[src/rtl/q2_clock_pkg.sv]
// Shared clock sequencer types for the Q2 core.
// Phase decoders import DEFAULT_PHASES from here.
package q2_clock_pkg;

  localparam int DEFAULT_PHASES = 2;
  localparam int DEFAULT_DIV_W  = 8;

  typedef enum logic [1:0] {
    ST_IDLE = 2'd0,
    ST_RUN  = 2'd1,
    ST_STEP = 2'd2,
    ST_HALT = 2'd3
  } seq_state_e;

endpackage

[src/rtl/clock_divider.sv]
// Loadable phase-length down-counter.
// zero flags the last clk of the current phase.
module clock_divider #(
  parameter int DIV_WIDTH = 8
) (
  input  logic                 clk,
  input  logic                 rst,
  input  logic                 load,
  input  logic                 en,
  input  logic [DIV_WIDTH-1:0] din,
  output logic                 zero
);

  logic [DIV_WIDTH-1:0] count;

  always_ff @(posedge clk or posedge rst) begin
    if (rst) begin
      count <= '0;
    end else if (load) begin
      count <= din;
    end else if (en) begin
      count <= count - 1'b1;
    end
  end

  assign zero = (count == '0);

endmodule

[src/rtl/clock_sequencer.sv]
// Run/stop CPU clock and phase sequencer for Q2.
// FSM, phase counter and output registers live here.
module clock_sequencer
  import q2_clock_pkg::*;
#(
  parameter int PHASES    = DEFAULT_PHASES,
  parameter int DIV_WIDTH = DEFAULT_DIV_W
) (
  input  logic                 clk,
  input  logic                 rst,
  input  logic                 start,
  input  logic                 stop,
  input  logic                 step,
  input  logic [DIV_WIDTH-1:0] div,
  output logic                 running,
  output logic                 cpu_clk,
  output logic [PHASES-1:0]    phase,
  output logic                 phase_end,
  output logic                 cycle_end
);

  localparam int PW = (PHASES > 2) ? $clog2(PHASES) : 1;
  localparam logic [PW-1:0] LAST = PW'(PHASES - 1);
  localparam logic [PW-1:0] HALF = PW'(PHASES / 2);

  seq_state_e    state_q;
  logic [PW-1:0] cnt_q;
  logic [PW-1:0] cnt_nxt;
  logic          start_pend;
  logic          active;
  logic          zero;
  logic          launch;
  logic          cont;
  logic          div_load;
  logic          div_en;

  assign active    = (state_q != ST_IDLE);
  assign phase_end = active && zero;
  assign cycle_end = phase_end && (cnt_q == LAST);
  assign cnt_nxt   = cnt_q + PW'(1);

  assign launch = (state_q == ST_IDLE) && !stop
               && (start || step);

  // A start seen any time during a step carries into run.
  assign cont = ((state_q == ST_RUN) && !stop)
             || ((state_q == ST_STEP)
                 && (start_pend || start));

  assign div_load = launch
                 || (phase_end && !cycle_end)
                 || (cycle_end && cont);
  assign div_en   = active && !zero;

  clock_divider #(
    .DIV_WIDTH(DIV_WIDTH)
  ) u_div (
    .clk (clk),
    .rst (rst),
    .load(div_load),
    .en  (div_en),
    .din (div),
    .zero(zero)
  );

  always_ff @(posedge clk or posedge rst) begin
    if (rst) begin
      state_q    <= ST_IDLE;
      cnt_q      <= '0;
      start_pend <= 1'b0;
      running    <= 1'b0;
      cpu_clk    <= 1'b0;
      phase      <= '0;
    end else begin
      unique case (state_q)
        ST_IDLE: begin
          if (launch) begin
            state_q    <= start ? ST_RUN : ST_STEP;
            cnt_q      <= '0;
            start_pend <= 1'b0;
            running    <= 1'b1;
            cpu_clk    <= 1'b1;
            phase      <= PHASES'(1);
          end
        end
        ST_RUN, ST_STEP, ST_HALT: begin
          if (cycle_end) begin
            cnt_q      <= '0;
            start_pend <= 1'b0;
            if (cont) begin
              state_q <= ST_RUN;
              cpu_clk <= 1'b1;
              phase   <= PHASES'(1);
            end else begin
              state_q <= ST_IDLE;
              running <= 1'b0;
              cpu_clk <= 1'b0;
              phase   <= '0;
            end
          end else begin
            if (state_q == ST_RUN && stop)
              state_q <= ST_HALT;
            if (state_q == ST_STEP && start)
              start_pend <= 1'b1;
            if (phase_end) begin
              cnt_q   <= cnt_nxt;
              cpu_clk <= (cnt_nxt < HALF);
              phase   <= {phase[PHASES-2:0], 1'b0};
            end
          end
        end
        default: state_q <= ST_IDLE;
      endcase
    end
  end

endmodule
[config.mk]
export PLATFORM = ihp-sg13g2
export DESIGN_NAME = clock_sequencer
export DESIGN_NICKNAME = d
export VERILOG_FILES = /design/src/rtl/q2_clock_pkg.sv /design/src/rtl/clock_divider.sv /design/src/rtl/clock_sequencer.sv
export SDC_FILE = /design/constraint.sdc
export NUM_CORES = 1
export LEC_CHECK = 0
export ABC_AREA = 1
export BUFFER_PORTS_ARGS = -buffer_cell sg13g2_buf_2
export CORE_AREA = 18 18 81 84
export CTS_BUF_LIST = sg13g2_buf_16
export DETAILED_ROUTE_END_ITERATION = 16
export DIE_AREA = 0 0 99 102
export PLACE_DENSITY = 0.75
export SYNTH_ARGS = -nofsm -noshare
export SYNTH_HDL_FRONTEND = slang
export SYNTH_HIERARCHICAL = 1
export SYNTH_SLANG_ARGS = --single-unit
[constraint.sdc]
create_clock -name clk -period 1.99 [get_ports clk]
set_clock_uncertainty 0.05 [all_clocks]
set_input_delay 0 -clock clk [delete_from_list [all_inputs] [get_ports clk]]
set_output_delay 0 -clock clk [all_outputs]
set_load 0.1 [all_outputs]
[ihp-sg13g2_excerpts/config.mk]
# Some lines of ihp-sg13g2/config.mk
# The design's config.mk overrides what is set with ?=.
export DONT_USE_CELLS += \
sg13g2_lgcp_1 \
sg13g2_sighold \
sg13g2_slgcp_1 \
sg13g2_dfrbp_2
export IO_PLACER_V ?= Metal2
export IO_PLACER_H ?= Metal3
export CORE_MARGIN ?= 17.5
export PLACE_DENSITY ?= 0.65
export MIN_ROUTING_LAYER    ?= Metal2
export MAX_ROUTING_LAYER    ?= Metal5
[ihp-sg13g2_excerpts/tech.lef]
# Some lines of ihp-sg13g2/lef/sg13g2_tech.lef
LAYER Metal1
  TYPE ROUTING ;
  DIRECTION HORIZONTAL ;
  PITCH 0.42 ;
  WIDTH 0.16 ;
END Metal1
LAYER Metal2
  TYPE ROUTING ;
  DIRECTION VERTICAL ;
  PITCH 0.48 ;
  WIDTH 0.20 ;
END Metal2
LAYER Metal3
  TYPE ROUTING ;
  DIRECTION HORIZONTAL ;
  PITCH 0.42 ;
  WIDTH 0.20 ;
END Metal3
LAYER Metal4
  TYPE ROUTING ;
  DIRECTION VERTICAL ;
  PITCH 0.48 ;
  WIDTH 0.20 ;
END Metal4
LAYER Metal5
  TYPE ROUTING ;
  DIRECTION HORIZONTAL ;
  PITCH 0.42 ;
  WIDTH 0.20 ;
END Metal5
# Some lines of ihp-sg13g2/lef/sg13g2_stdcell.lef
SITE CoreSite
  CLASS CORE ;
  SIZE 0.48 BY 3.78 ;
END CoreSite
[ihp-sg13g2_excerpts/setRC.tcl]
# Some lines of ihp-sg13g2/setRC.tcl
# kohm/um and pF/um, for estimates until the routed wires are extracted.
set_layer_rc -layer Metal2 -resistance 2.53519E-03 -capacitance 1.69121E-04
set_layer_rc -layer Metal3 -resistance 1.54329E-03 -capacitance 1.82832E-04
set_layer_rc -layer Metal4 -resistance 6.31424E-04 -capacitance 1.66454E-04
set_layer_rc -layer Metal5 -resistance 6.84051E-04 -capacitance 8.57431E-05
set_wire_rc -signal -resistance 2.07259E-03 -capacitance 1.73072E-04
set_wire_rc -clock -resistance 2.48603E-03 -capacitance 1.44812E-04
[ihp-sg13g2_excerpts/cells.lib]
/* An excerpt, not the whole library; the values are those that the flow read. Cells: for some kinds
   of gate, the type with the most total area after synthesis. Some cells of the worst setup path
   after layout are included. Delay tables are given for some arcs of that path. Everything else is
   left out. */
/* ihp-sg13g2/lib/sg13g2_stdcell_typ_1p20V_25C.lib */
library (sg13g2_stdcell_typ_1p20V_25C) {
  delay_model : table_lookup;
  capacitive_load_unit (1,pf);
  leakage_power_unit : "1pW";
  time_unit : "1ns";
  voltage_unit : "1V";
  nom_temperature : 25;
  nom_voltage : 1.2;
  operating_conditions (sg13g2_stdcell_typ_1p20V_25C) {
    process : 1;
    temperature : 25;
    voltage : 1.2;
  }
  lu_table_template (TIMING_DELAY_7x7ds1) {
    variable_1 : input_net_transition;
    variable_2 : total_output_net_capacitance;
  }
  cell (sg13g2_dfrbpq_1) {
    area : 48.9888;
    cell_leakage_power : 510.516;
    pin (Q) {
      direction : "output";
      function : "IQ";
      timing () {
        related_pin : "CLK";
        timing_sense : non_unate;
        timing_type : rising_edge;
        cell_fall (TIMING_DELAY_7x7ds1) {
          index_1 ("0.0186, 0.0966, 0.174, 0.3294, 0.6408, 1.263, 2.5074");
          index_2 ("0.001, 0.0234, 0.039, 0.0648, 0.108, 0.18, 0.3");
          values ( \
            "0.154285, 0.209118, 0.243731, 0.300859, 0.396453, 0.555453, 0.820278", \
            "0.191894, 0.246853, 0.281603, 0.338701, 0.434144, 0.593605, 0.857955", \
            "0.217177, 0.272107, 0.306819, 0.363899, 0.459339, 0.618299, 0.883161", \
            "0.253708, 0.308658, 0.343414, 0.400468, 0.495945, 0.654813, 0.919667", \
            "0.304544, 0.359502, 0.394272, 0.451322, 0.546755, 0.705678, 0.97054", \
            "0.373717, 0.428682, 0.463415, 0.520528, 0.615938, 0.774976, 1.03977", \
            "0.460282, 0.51517, 0.549932, 0.607023, 0.702482, 0.861511, 1.12629" \
          );
        }
      }
    }
    pin (CLK) {
      direction : "input";
      capacitance : 0.00276968;
      rise_capacitance : 0.00296935;
      fall_capacitance : 0.00253673;
    }
    pin (D) {
      direction : "input";
      capacitance : 0.00141962;
      rise_capacitance : 0.00140953;
      fall_capacitance : 0.00142972;
    }
    pin (RESET_B) {
      direction : "input";
      capacitance : 0.00508666;
      rise_capacitance : 0.00509659;
      fall_capacitance : 0.00507838;
    }
    ff (IQ,IQN) {
      clear : "RESET_B'";
      clocked_on : "CLK";
      next_state : "D";
    }
  }
  cell (sg13g2_inv_1) {
    area : 5.4432;
    cell_leakage_power : 63.0032;
    pin (Y) {
      direction : "output";
      function : "!(A)";
    }
    pin (A) {
      direction : "input";
      capacitance : 0.00286745;
      rise_capacitance : 0.0029192;
      fall_capacitance : 0.00281571;
    }
  }
  cell (sg13g2_nand2_1) {
    area : 7.2576;
    cell_leakage_power : 81.2456;
    pin (Y) {
      direction : "output";
      function : "!(A*B)";
    }
    pin (A) {
      direction : "input";
      capacitance : 0.00288593;
      rise_capacitance : 0.00292764;
      fall_capacitance : 0.00284422;
    }
    pin (B) {
      direction : "input";
      capacitance : 0.00297812;
      rise_capacitance : 0.00309603;
      fall_capacitance : 0.0028602;
    }
  }
  cell (sg13g2_nand2_2) {
    area : 10.8864;
    pin (Y) {
      direction : "output";
      function : "!(A*B)";
      timing () {
        related_pin : "A";
        timing_sense : negative_unate;
        timing_type : combinational;
        cell_fall (TIMING_DELAY_7x7ds1) {
          index_1 ("0.0186, 0.0966, 0.174, 0.3294, 0.6408, 1.263, 2.5074");
          index_2 ("0.001, 0.0468, 0.078, 0.1296, 0.216, 0.36, 0.6");
          values ( \
            "0.027759, 0.128487, 0.194985, 0.3049, 0.488909, 0.795165, 1.30555", \
            "0.0486642, 0.169885, 0.237191, 0.347275, 0.531201, 0.837848, 1.34838", \
            "0.0604594, 0.205843, 0.277278, 0.388975, 0.572965, 0.879277, 1.39052", \
            "0.0763355, 0.262417, 0.345925, 0.467489, 0.655471, 0.962134, 1.4726", \
            "0.099341, 0.346731, 0.452737, 0.598365, 0.809961, 1.12933, 1.64114", \
            "0.131764, 0.467953, 0.607116, 0.796369, 1.05556, 1.42464, 1.97195", \
            "0.178595, 0.631576, 0.82412, 1.07624, 1.41814, 1.88283, 2.53313" \
          );
        }
      }
    }
    pin (A) {
      direction : "input";
      capacitance : 0.00559162;
      rise_capacitance : 0.00568422;
      fall_capacitance : 0.00549903;
    }
    pin (B) {
      direction : "input";
      capacitance : 0.00571313;
      rise_capacitance : 0.00595231;
      fall_capacitance : 0.00547395;
    }
  }
  cell (sg13g2_nor2b_2) {
    area : 12.7008;
    pin (Y) {
      direction : "output";
      function : "!(A+!B_N)";
      timing () {
        related_pin : "B_N";
        timing_sense : positive_unate;
        timing_type : combinational;
        cell_rise (TIMING_DELAY_7x7ds1) {
          index_1 ("0.0186, 0.0966, 0.174, 0.3294, 0.6408, 1.263, 2.5074");
          index_2 ("0.001, 0.0468, 0.078, 0.1296, 0.216, 0.36, 0.6");
          values ( \
            "0.0785573, 0.213982, 0.30378, 0.452294, 0.700361, 1.11411, 1.80351", \
            "0.116584, 0.252127, 0.34221, 0.490906, 0.739416, 1.15316, 1.84362", \
            "0.14183, 0.278166, 0.368214, 0.51686, 0.765546, 1.17908, 1.86885", \
            "0.178896, 0.316831, 0.406917, 0.555457, 0.803968, 1.21797, 1.90772", \
            "0.230183, 0.372619, 0.462722, 0.611102, 0.859727, 1.27363, 1.96328", \
            "0.299348, 0.451771, 0.541562, 0.690273, 0.938432, 1.35275, 2.04218", \
            "0.39223, 0.563752, 0.653312, 0.801278, 1.05065, 1.46385, 2.15312" \
          );
        }
      }
    }
    pin (A) {
      direction : "input";
      capacitance : 0.00567165;
      rise_capacitance : 0.00582798;
      fall_capacitance : 0.00551533;
    }
    pin (B_N) {
      direction : "input";
      capacitance : 0.00268047;
      rise_capacitance : 0.00272502;
      fall_capacitance : 0.00263592;
    }
  }
  cell (sg13g2_o21ai_1) {
    area : 9.072;
    cell_leakage_power : 126.64;
    pin (Y) {
      direction : "output";
      function : "!((A1+A2)*B1)";
    }
    pin (A1) {
      direction : "input";
      capacitance : 0.00337155;
      rise_capacitance : 0.00346418;
      fall_capacitance : 0.00327892;
    }
    pin (A2) {
      direction : "input";
      capacitance : 0.0033406;
      rise_capacitance : 0.00352754;
      fall_capacitance : 0.00315366;
    }
    pin (B1) {
      direction : "input";
      capacitance : 0.00320963;
      rise_capacitance : 0.00329962;
      fall_capacitance : 0.00311964;
    }
  }
}
* Yosys cells after proc, flatten, opt, wreduce, memory -nomap -nowiden *
Index checks and enable logic that the tools add are counted.

storage, ports and cells
  word-level logic and storage cells = 74
  output and inout bits = 6
  register bits after elaboration = 16
  bits of input ports = 13

operators by class
  $lt $le $gt $ge = 1
  add/subtract/negate cells = 2
  eq/ne operators = 9
  reduce and logical (&&, ||, !) cells = 28
  muxes and demuxes = 27

operators by type and width
  kind                                                                    count
  8-bit 2-to-1 mux                                                        2
  2-bit 2-to-1 mux                                                        7
  1-bit 2-to-1 mux                                                        12
  1-bit logical AND                                                       11
  3-bit inequality test (second input constant)                           3
  8-bit logical NOT                                                       1
  1-bit case mux with 2 select lines                                      4
  2-bit case mux with 2 select lines                                      2
  8-bit by 1-bit subtractor with 8-bit output (second input constant)     1
  2-bit inequality test (second input constant)                           3
  2-bit AND reduction                                                     3
  1-bit logical OR                                                        5
  2-bit equality test (second input constant)                             2
  2-bit nonzero test                                                      2
  1-bit logical NOT                                                       3
  3-bit AND reduction                                                     1
  3-bit OR reduction                                                      1
  2-bit by 1-bit equality test with 1-bit output (second input constant)  1
  2-bit logical NOT                                                       1
  1-bit adder (second input constant)                                     1
  1-bit less-than comparator (second input constant)                      1

* Depth between registers and ports, before layout *
  depth in word-level cells = 8
  depth in mapped cells = 12
  gate-level depth less buffers = 11

* Modules after synthesis *
The synthesis kept the hierarchy.

by module, submodules not included
  module           cells an instance  area each (µm²)  sequential area each (µm²)  instances
  clock_sequencer  60                 831.0            391.9                       1
  clock_divider    55                 821.7            391.9                       1

* Worst setup path after synthesis *
No wires, ideal clock.

  path type = flip-flop to flip-flop
  start point = register u_div.count[0]
  end point = register u_div.count[6]
  cell stages (with the launch flop) = 13
  period minus slack after synthesis = 2.069 ns
  required time = 1.820 ns
  arrival = 1.899 ns
  setup slack = -0.079 ns
  cell sequence = dfrbpq_1 > nor2_2 > nand4_1 > inv_1 > nand2_2 > nor3_1 > nor2b_2 > inv_1 > o21ai_1 > buf_1 > nor2_1 > a22oi_1 > nand2_1

on the way
  longest elaborated chain between the ends = 8

ends and longest elaborated chain
  what                                                           line                   text
  start, declared                                                clock_divider.sv:14    logic [DIV_WIDTH-1:0] count;
  start signal, assigned                                         clock_divider.sv:20    count <= din;
  start signal, assigned                                         clock_divider.sv:22    count <= count - 1'b1;
  8-bit logical NOT *                                            clock_divider.sv:26    assign zero = (count == '0);
  via zero                                                       clock_sequencer.sv:31  logic zero;
  1-bit logical AND *                                            clock_sequencer.sv:38  assign phase_end = active && zero;
  via phase_end                                                  clock_sequencer.sv:18  output logic phase_end,
  1-bit logical AND                                              clock_sequencer.sv:39  assign cycle_end = phase_end && (cnt_q == LAST);
  1-bit logical NOT                                              clock_sequencer.sv:51  || (phase_end && !cycle_end)
  1-bit logical AND                                              clock_sequencer.sv:51
  1-bit logical OR                                               clock_sequencer.sv:51
  1-bit logical OR *                                             clock_sequencer.sv:52  || (cycle_end && cont);
  via div_load                                                   clock_sequencer.sv:34  logic div_load;
  8-bit 2-to-1 mux / 2-bit nonzero test (equally long branches)  -

The timed path passes the listed nets; every way through them passes the cells marked *. The select of a mux whose other input is x is not followed.
A chain may end at the register's enable or synchronous reset.

* Worst setup path in the final report *
  start point = register u_div.count[0]
  end point = register u_div.count[7]

on the way
  longest elaborated chain between the ends = 8

ends and longest elaborated chain
  what                                                           line
  8-bit logical NOT *                                            clock_divider.sv:26
  via zero                                                       clock_sequencer.sv:31
  1-bit logical AND *                                            clock_sequencer.sv:38
  1-bit logical AND                                              clock_sequencer.sv:39
  1-bit logical NOT                                              clock_sequencer.sv:51
  1-bit logical AND                                              clock_sequencer.sv:51
  1-bit logical OR                                               clock_sequencer.sv:51
  1-bit logical OR *                                             clock_sequencer.sv:52
  via div_load                                                   clock_sequencer.sv:34
  8-bit 2-to-1 mux / 2-bit nonzero test (equally long branches)  -

Marked as above.

* The excerpt's cells in the synthesized netlist *
cells by type
  cell type                      count  area of all instances (µm²)
  dfrbpq_1                       16     783.8
  nand2_1                        18     130.6
  inv_1                          18     98.0
  o21ai_1                        9      81.6
  nand2_2                        5      54.4
  nor2b_2                        2      25.4
  types not in the excerpt (15)  47     478.8
  total                          115    1652.7

* Worst setup path after layout, arc by arc *
Extracted parasitics: loads include the wires, and delays are computed at the effective capacitance, not at the whole load.

launch
  path type = flip-flop to flip-flop
  launch clock arrival = 0.1303 ns

arcs
  cell type  pins    edges       wire delay to the input (ns)  input transition (ns)  fanout  load capacitance (pF)  arc delay (ns)  arrival at the output (ns)
  dfrbpq_1   CLK->Q  rise->fall  0.0000                        0.0190                 4       0.0220                 0.2058          0.3360
  nor2_2     A->Y    fall->rise  0.0002                        0.0752                 4       0.0207                 0.1198          0.4561
  nand4_1    B->Y    rise->fall  0.0002                        0.1049                 3       0.0122                 0.1917          0.6480
  inv_1      A->Y    fall->rise  0.0001                        0.1726                 1       0.0074                 0.0809          0.7290
  nand2_2    A->Y    rise->fall  0.0001                        0.0632                 2       0.0098                 0.0613          0.7904
  nor3_1     C->Y    fall->rise  0.0001                        0.0471                 3       0.0120                 0.1638          0.9542
  nor2b_2    B_N->Y  rise->rise  0.0001                        0.1834                 5       0.0237                 0.2115          1.1658
  inv_2      A->Y    rise->fall  0.0001                        0.1180                 3       0.0129                 0.0600          1.2259
  o21ai_1    A2->Y   fall->rise  0.0000                        0.0412                 1       0.0041                 0.0889          1.3148
  buf_2      A->X    rise->rise  0.0000                        0.0780                 4       0.0177                 0.1102          1.4251
  buf_1      A->X    rise->rise  0.0004                        0.0478                 5       0.0220                 0.1236          1.5491
  nor2_1     A->Y    rise->fall  0.0002                        0.0967                 1       0.0039                 0.0606          1.6099
  nand2_1    B->Y    fall->rise  0.0000                        0.0374                 1       0.0038                 0.0410          1.6510
  nand3_1    A->Y    rise->fall  0.0000                        0.0321                 1       0.0021                 0.0553          1.7063

at the end point
  arrival = 1.7063 ns
  required time = 1.9493 ns
  setup slack = 0.2430 ns

==> qor.yml <==
max_stage_delay_ps: 210
cts_tree: "done"
nFillCells: 244
area_growth_syn_to_layout_pct: 25.4
drv_cap: 0
io_pins: 19
end_kind: "register"
yosys.area.top_type: "dfrbpq_1"
avgSynthCellArea_um2: 14.4
path_class: "reg -> reg"
drc: 0
syn_nets: 128
fin_nets: 156
wl_per_cell_um: 21.1
final-hold-violation-count: 0
cp_cell_sequence: "nor2_2, nand4_1, inv_1, nand2_2, nor3_1, nor2b_2, inv_2, o21ai_1, buf_2, buf_1, nor2_1, nand2_1, nand3_1"
gr-usage-all-layers: 0.0463
drtIter0Drc: 58
place.gp.congestion: 0.491
synth_seq_area_share: 0.474
arrival_ps: 1710
path_clk_slew_ps: 20
fin_crit_ps: 1750
hp-class: "in -> reg"
power_density_nw_per_um2: 890
yosysUniqueCellTypes: 21
cp_slowest_cell: "dfrbpq_1"
rsz0062_at_grt: "false"
max_slew.worst_pin.slew_ps: 235
fanout_violations: 0
diodes: 0
vias: 826
slew_viol_final: 0
antenna_found_initial: 0
status: "completed"
cp.required_ps: 1950
die_area_um2: 10100
ir_drop_uv: 15500
multi_input_area_um2: 767
synth_top_area_share: 0.474
clock_latency_ps: 130
core_um2: 4010
port_buffers: 18
htree_levels: 2
wl_um: 2970
setup_viol: 0
first_global_vias: 868
die_height_um: 102
hpwlAfterDp_um: 2300
final_common_cell: "buf_2"
fp.dieW_um: 99
root_buffer: "buf_16"
max_clock_freq_ghz: 0.572
setup_ws_ps: 243
grt_max_degree: 9
seq_area_um2: 784
cts_buffers: 5
num_rows: 17
clock_path_buffers: 2
worstSetupStartpointType: "register"
ant_nets: 0
pre_cts_ws_ps: 190
grt-ovfl-total: 0
ys_ff_latch: 16
drive_gt1_frac: 0.270
yosysWarningCount: 4
grt_pass1_wl_um: 4950
layout_worst_path_cycle_share: 0.878
postCtsHoldBufs: 0
start_util: 0.412
tap_cells: 0
finalSetupTns_ps: 0
drtPass1Iterations: 4
synthTopCellsByArea: "dfrbpq_1 47%, nand2_1 7.9%, inv_1 5.9%, o21ai_1 4.9%, a22oi_1 3.9%"
netlist_area_um2: 1650
syn_inst: 115
slew_headroom: 0.906
cp_max_fo: 5
layout_common_cells: "19 x buf_2, 18 x nand2_1, 17 x inv_1"
p_leak_nw: 134
via_per_inst: 5.86
cts_sinks: 16
==> layer usage <==
layer	vias up	wire length, um	track usage
Metal1	441	-	-
Metal2	367	1560	0.110
Metal3	12	1380	0.0777
Metal4	6	18	0
Metal5	-	14	0
==> synthesized netlist by cell type <==
cell type  instances
a21oi_1            5
xor2_1             1
xnor2_1            4
nand2b_1           2
nor2b_2            2
nor2_1             6
nand2_1           18
nand3b_1           2
dfrbpq_1          16
nor2b_1            4
nor3_1             3
nor3_2             1
nand4_1            1
nor2_2             3
o21ai_1            9
buf_1              1
nand2_2            5
a22oi_1            6
nand3_1            7
a21oi_2            1
inv_1             18
==> critical path, delay by kind of cell, from the launching register on <==
family	cells	cell delay, ps
buffers and inverters	4	370
AOI/OAI and AO/OA	1	90
DFF	1	210
and+or+nand+nor	8	900
==> cell type report <==
cell class | instances | area share
Multi-Input combinational cell | 80 | 0.370
Timing Repair Buffer | 22 | 0.0937
Sequential cell | 16 | 0.378
Clock buffer | 5 | 0.109
Inverter | 18 | 0.0482
==> per-stage QoR <==
step / hold WS [ps] / utilization / area (um2) / std cells / total power [mW]
after CTS: 6.13 / 0.512 / 2050 / 139 / 1.84
final: 14.7 / 0.517 / 2070 / 141 / 1.84
after floorplan: 67.7 / - / 1660 / 115 / 1.22
after global routing: 12.6 / 0.517 / 2070 / 141 / 1.95
after global placement: 148 / 0.455 / 1830 / 134 / 1.34
after detailed placement: 149 / 0.455 / 1830 / 134 / 1.35
==> cells by family after synthesis <==
logic type,after synthesis,synth area share
AO/OA/AOI/OAI,21,0.125
XOR/XNOR,5,0.0439
flip-flops,16,0.474
AND/OR/NAND/NOR,54,0.293
buffers and inverters,19,0.0637
==> registers in the layout, indices dropped and copies added, names as in the netlist <==
| register | count |
|---|---|
| running | 1 |
| state_q | 2 |
| cpu_clk | 1 |
| cnt_q | 1 |
| phase | 2 |
| u_div/count | 8 |
| start_pend | 1 |
==> worst paths after layout <==
check,slack (ps),endpoint,cells past startpoint,start
worst max-delay path,240,u_div/count[7],13,u_div/count[0]
worst min-delay path,10,u_div/count[7],3,div[7]
worst max register to register,240,u_div/count[7],13,u_div/count[0]
worst min register to register,230,running,2,running
max in group asynchronous,1640,running,2,rst
min in group asynchronous,220,u_div/count[3],2,rst
==> where the power goes <==
group	total, mW	internal (mW)	switching, mW
Combinational	0.615	0.202	0.413
Sequential	0.751	0.669	0.0813
Clock	0.479	0.365	0.114
==> timing repair <==
action | 4_1_cts | 5_1_grt
setup endpoints to repair | 0 | 7
setup buffers | 0 | 2
resized for setup | 0 | 1
(Power assumes the default switching activity.)
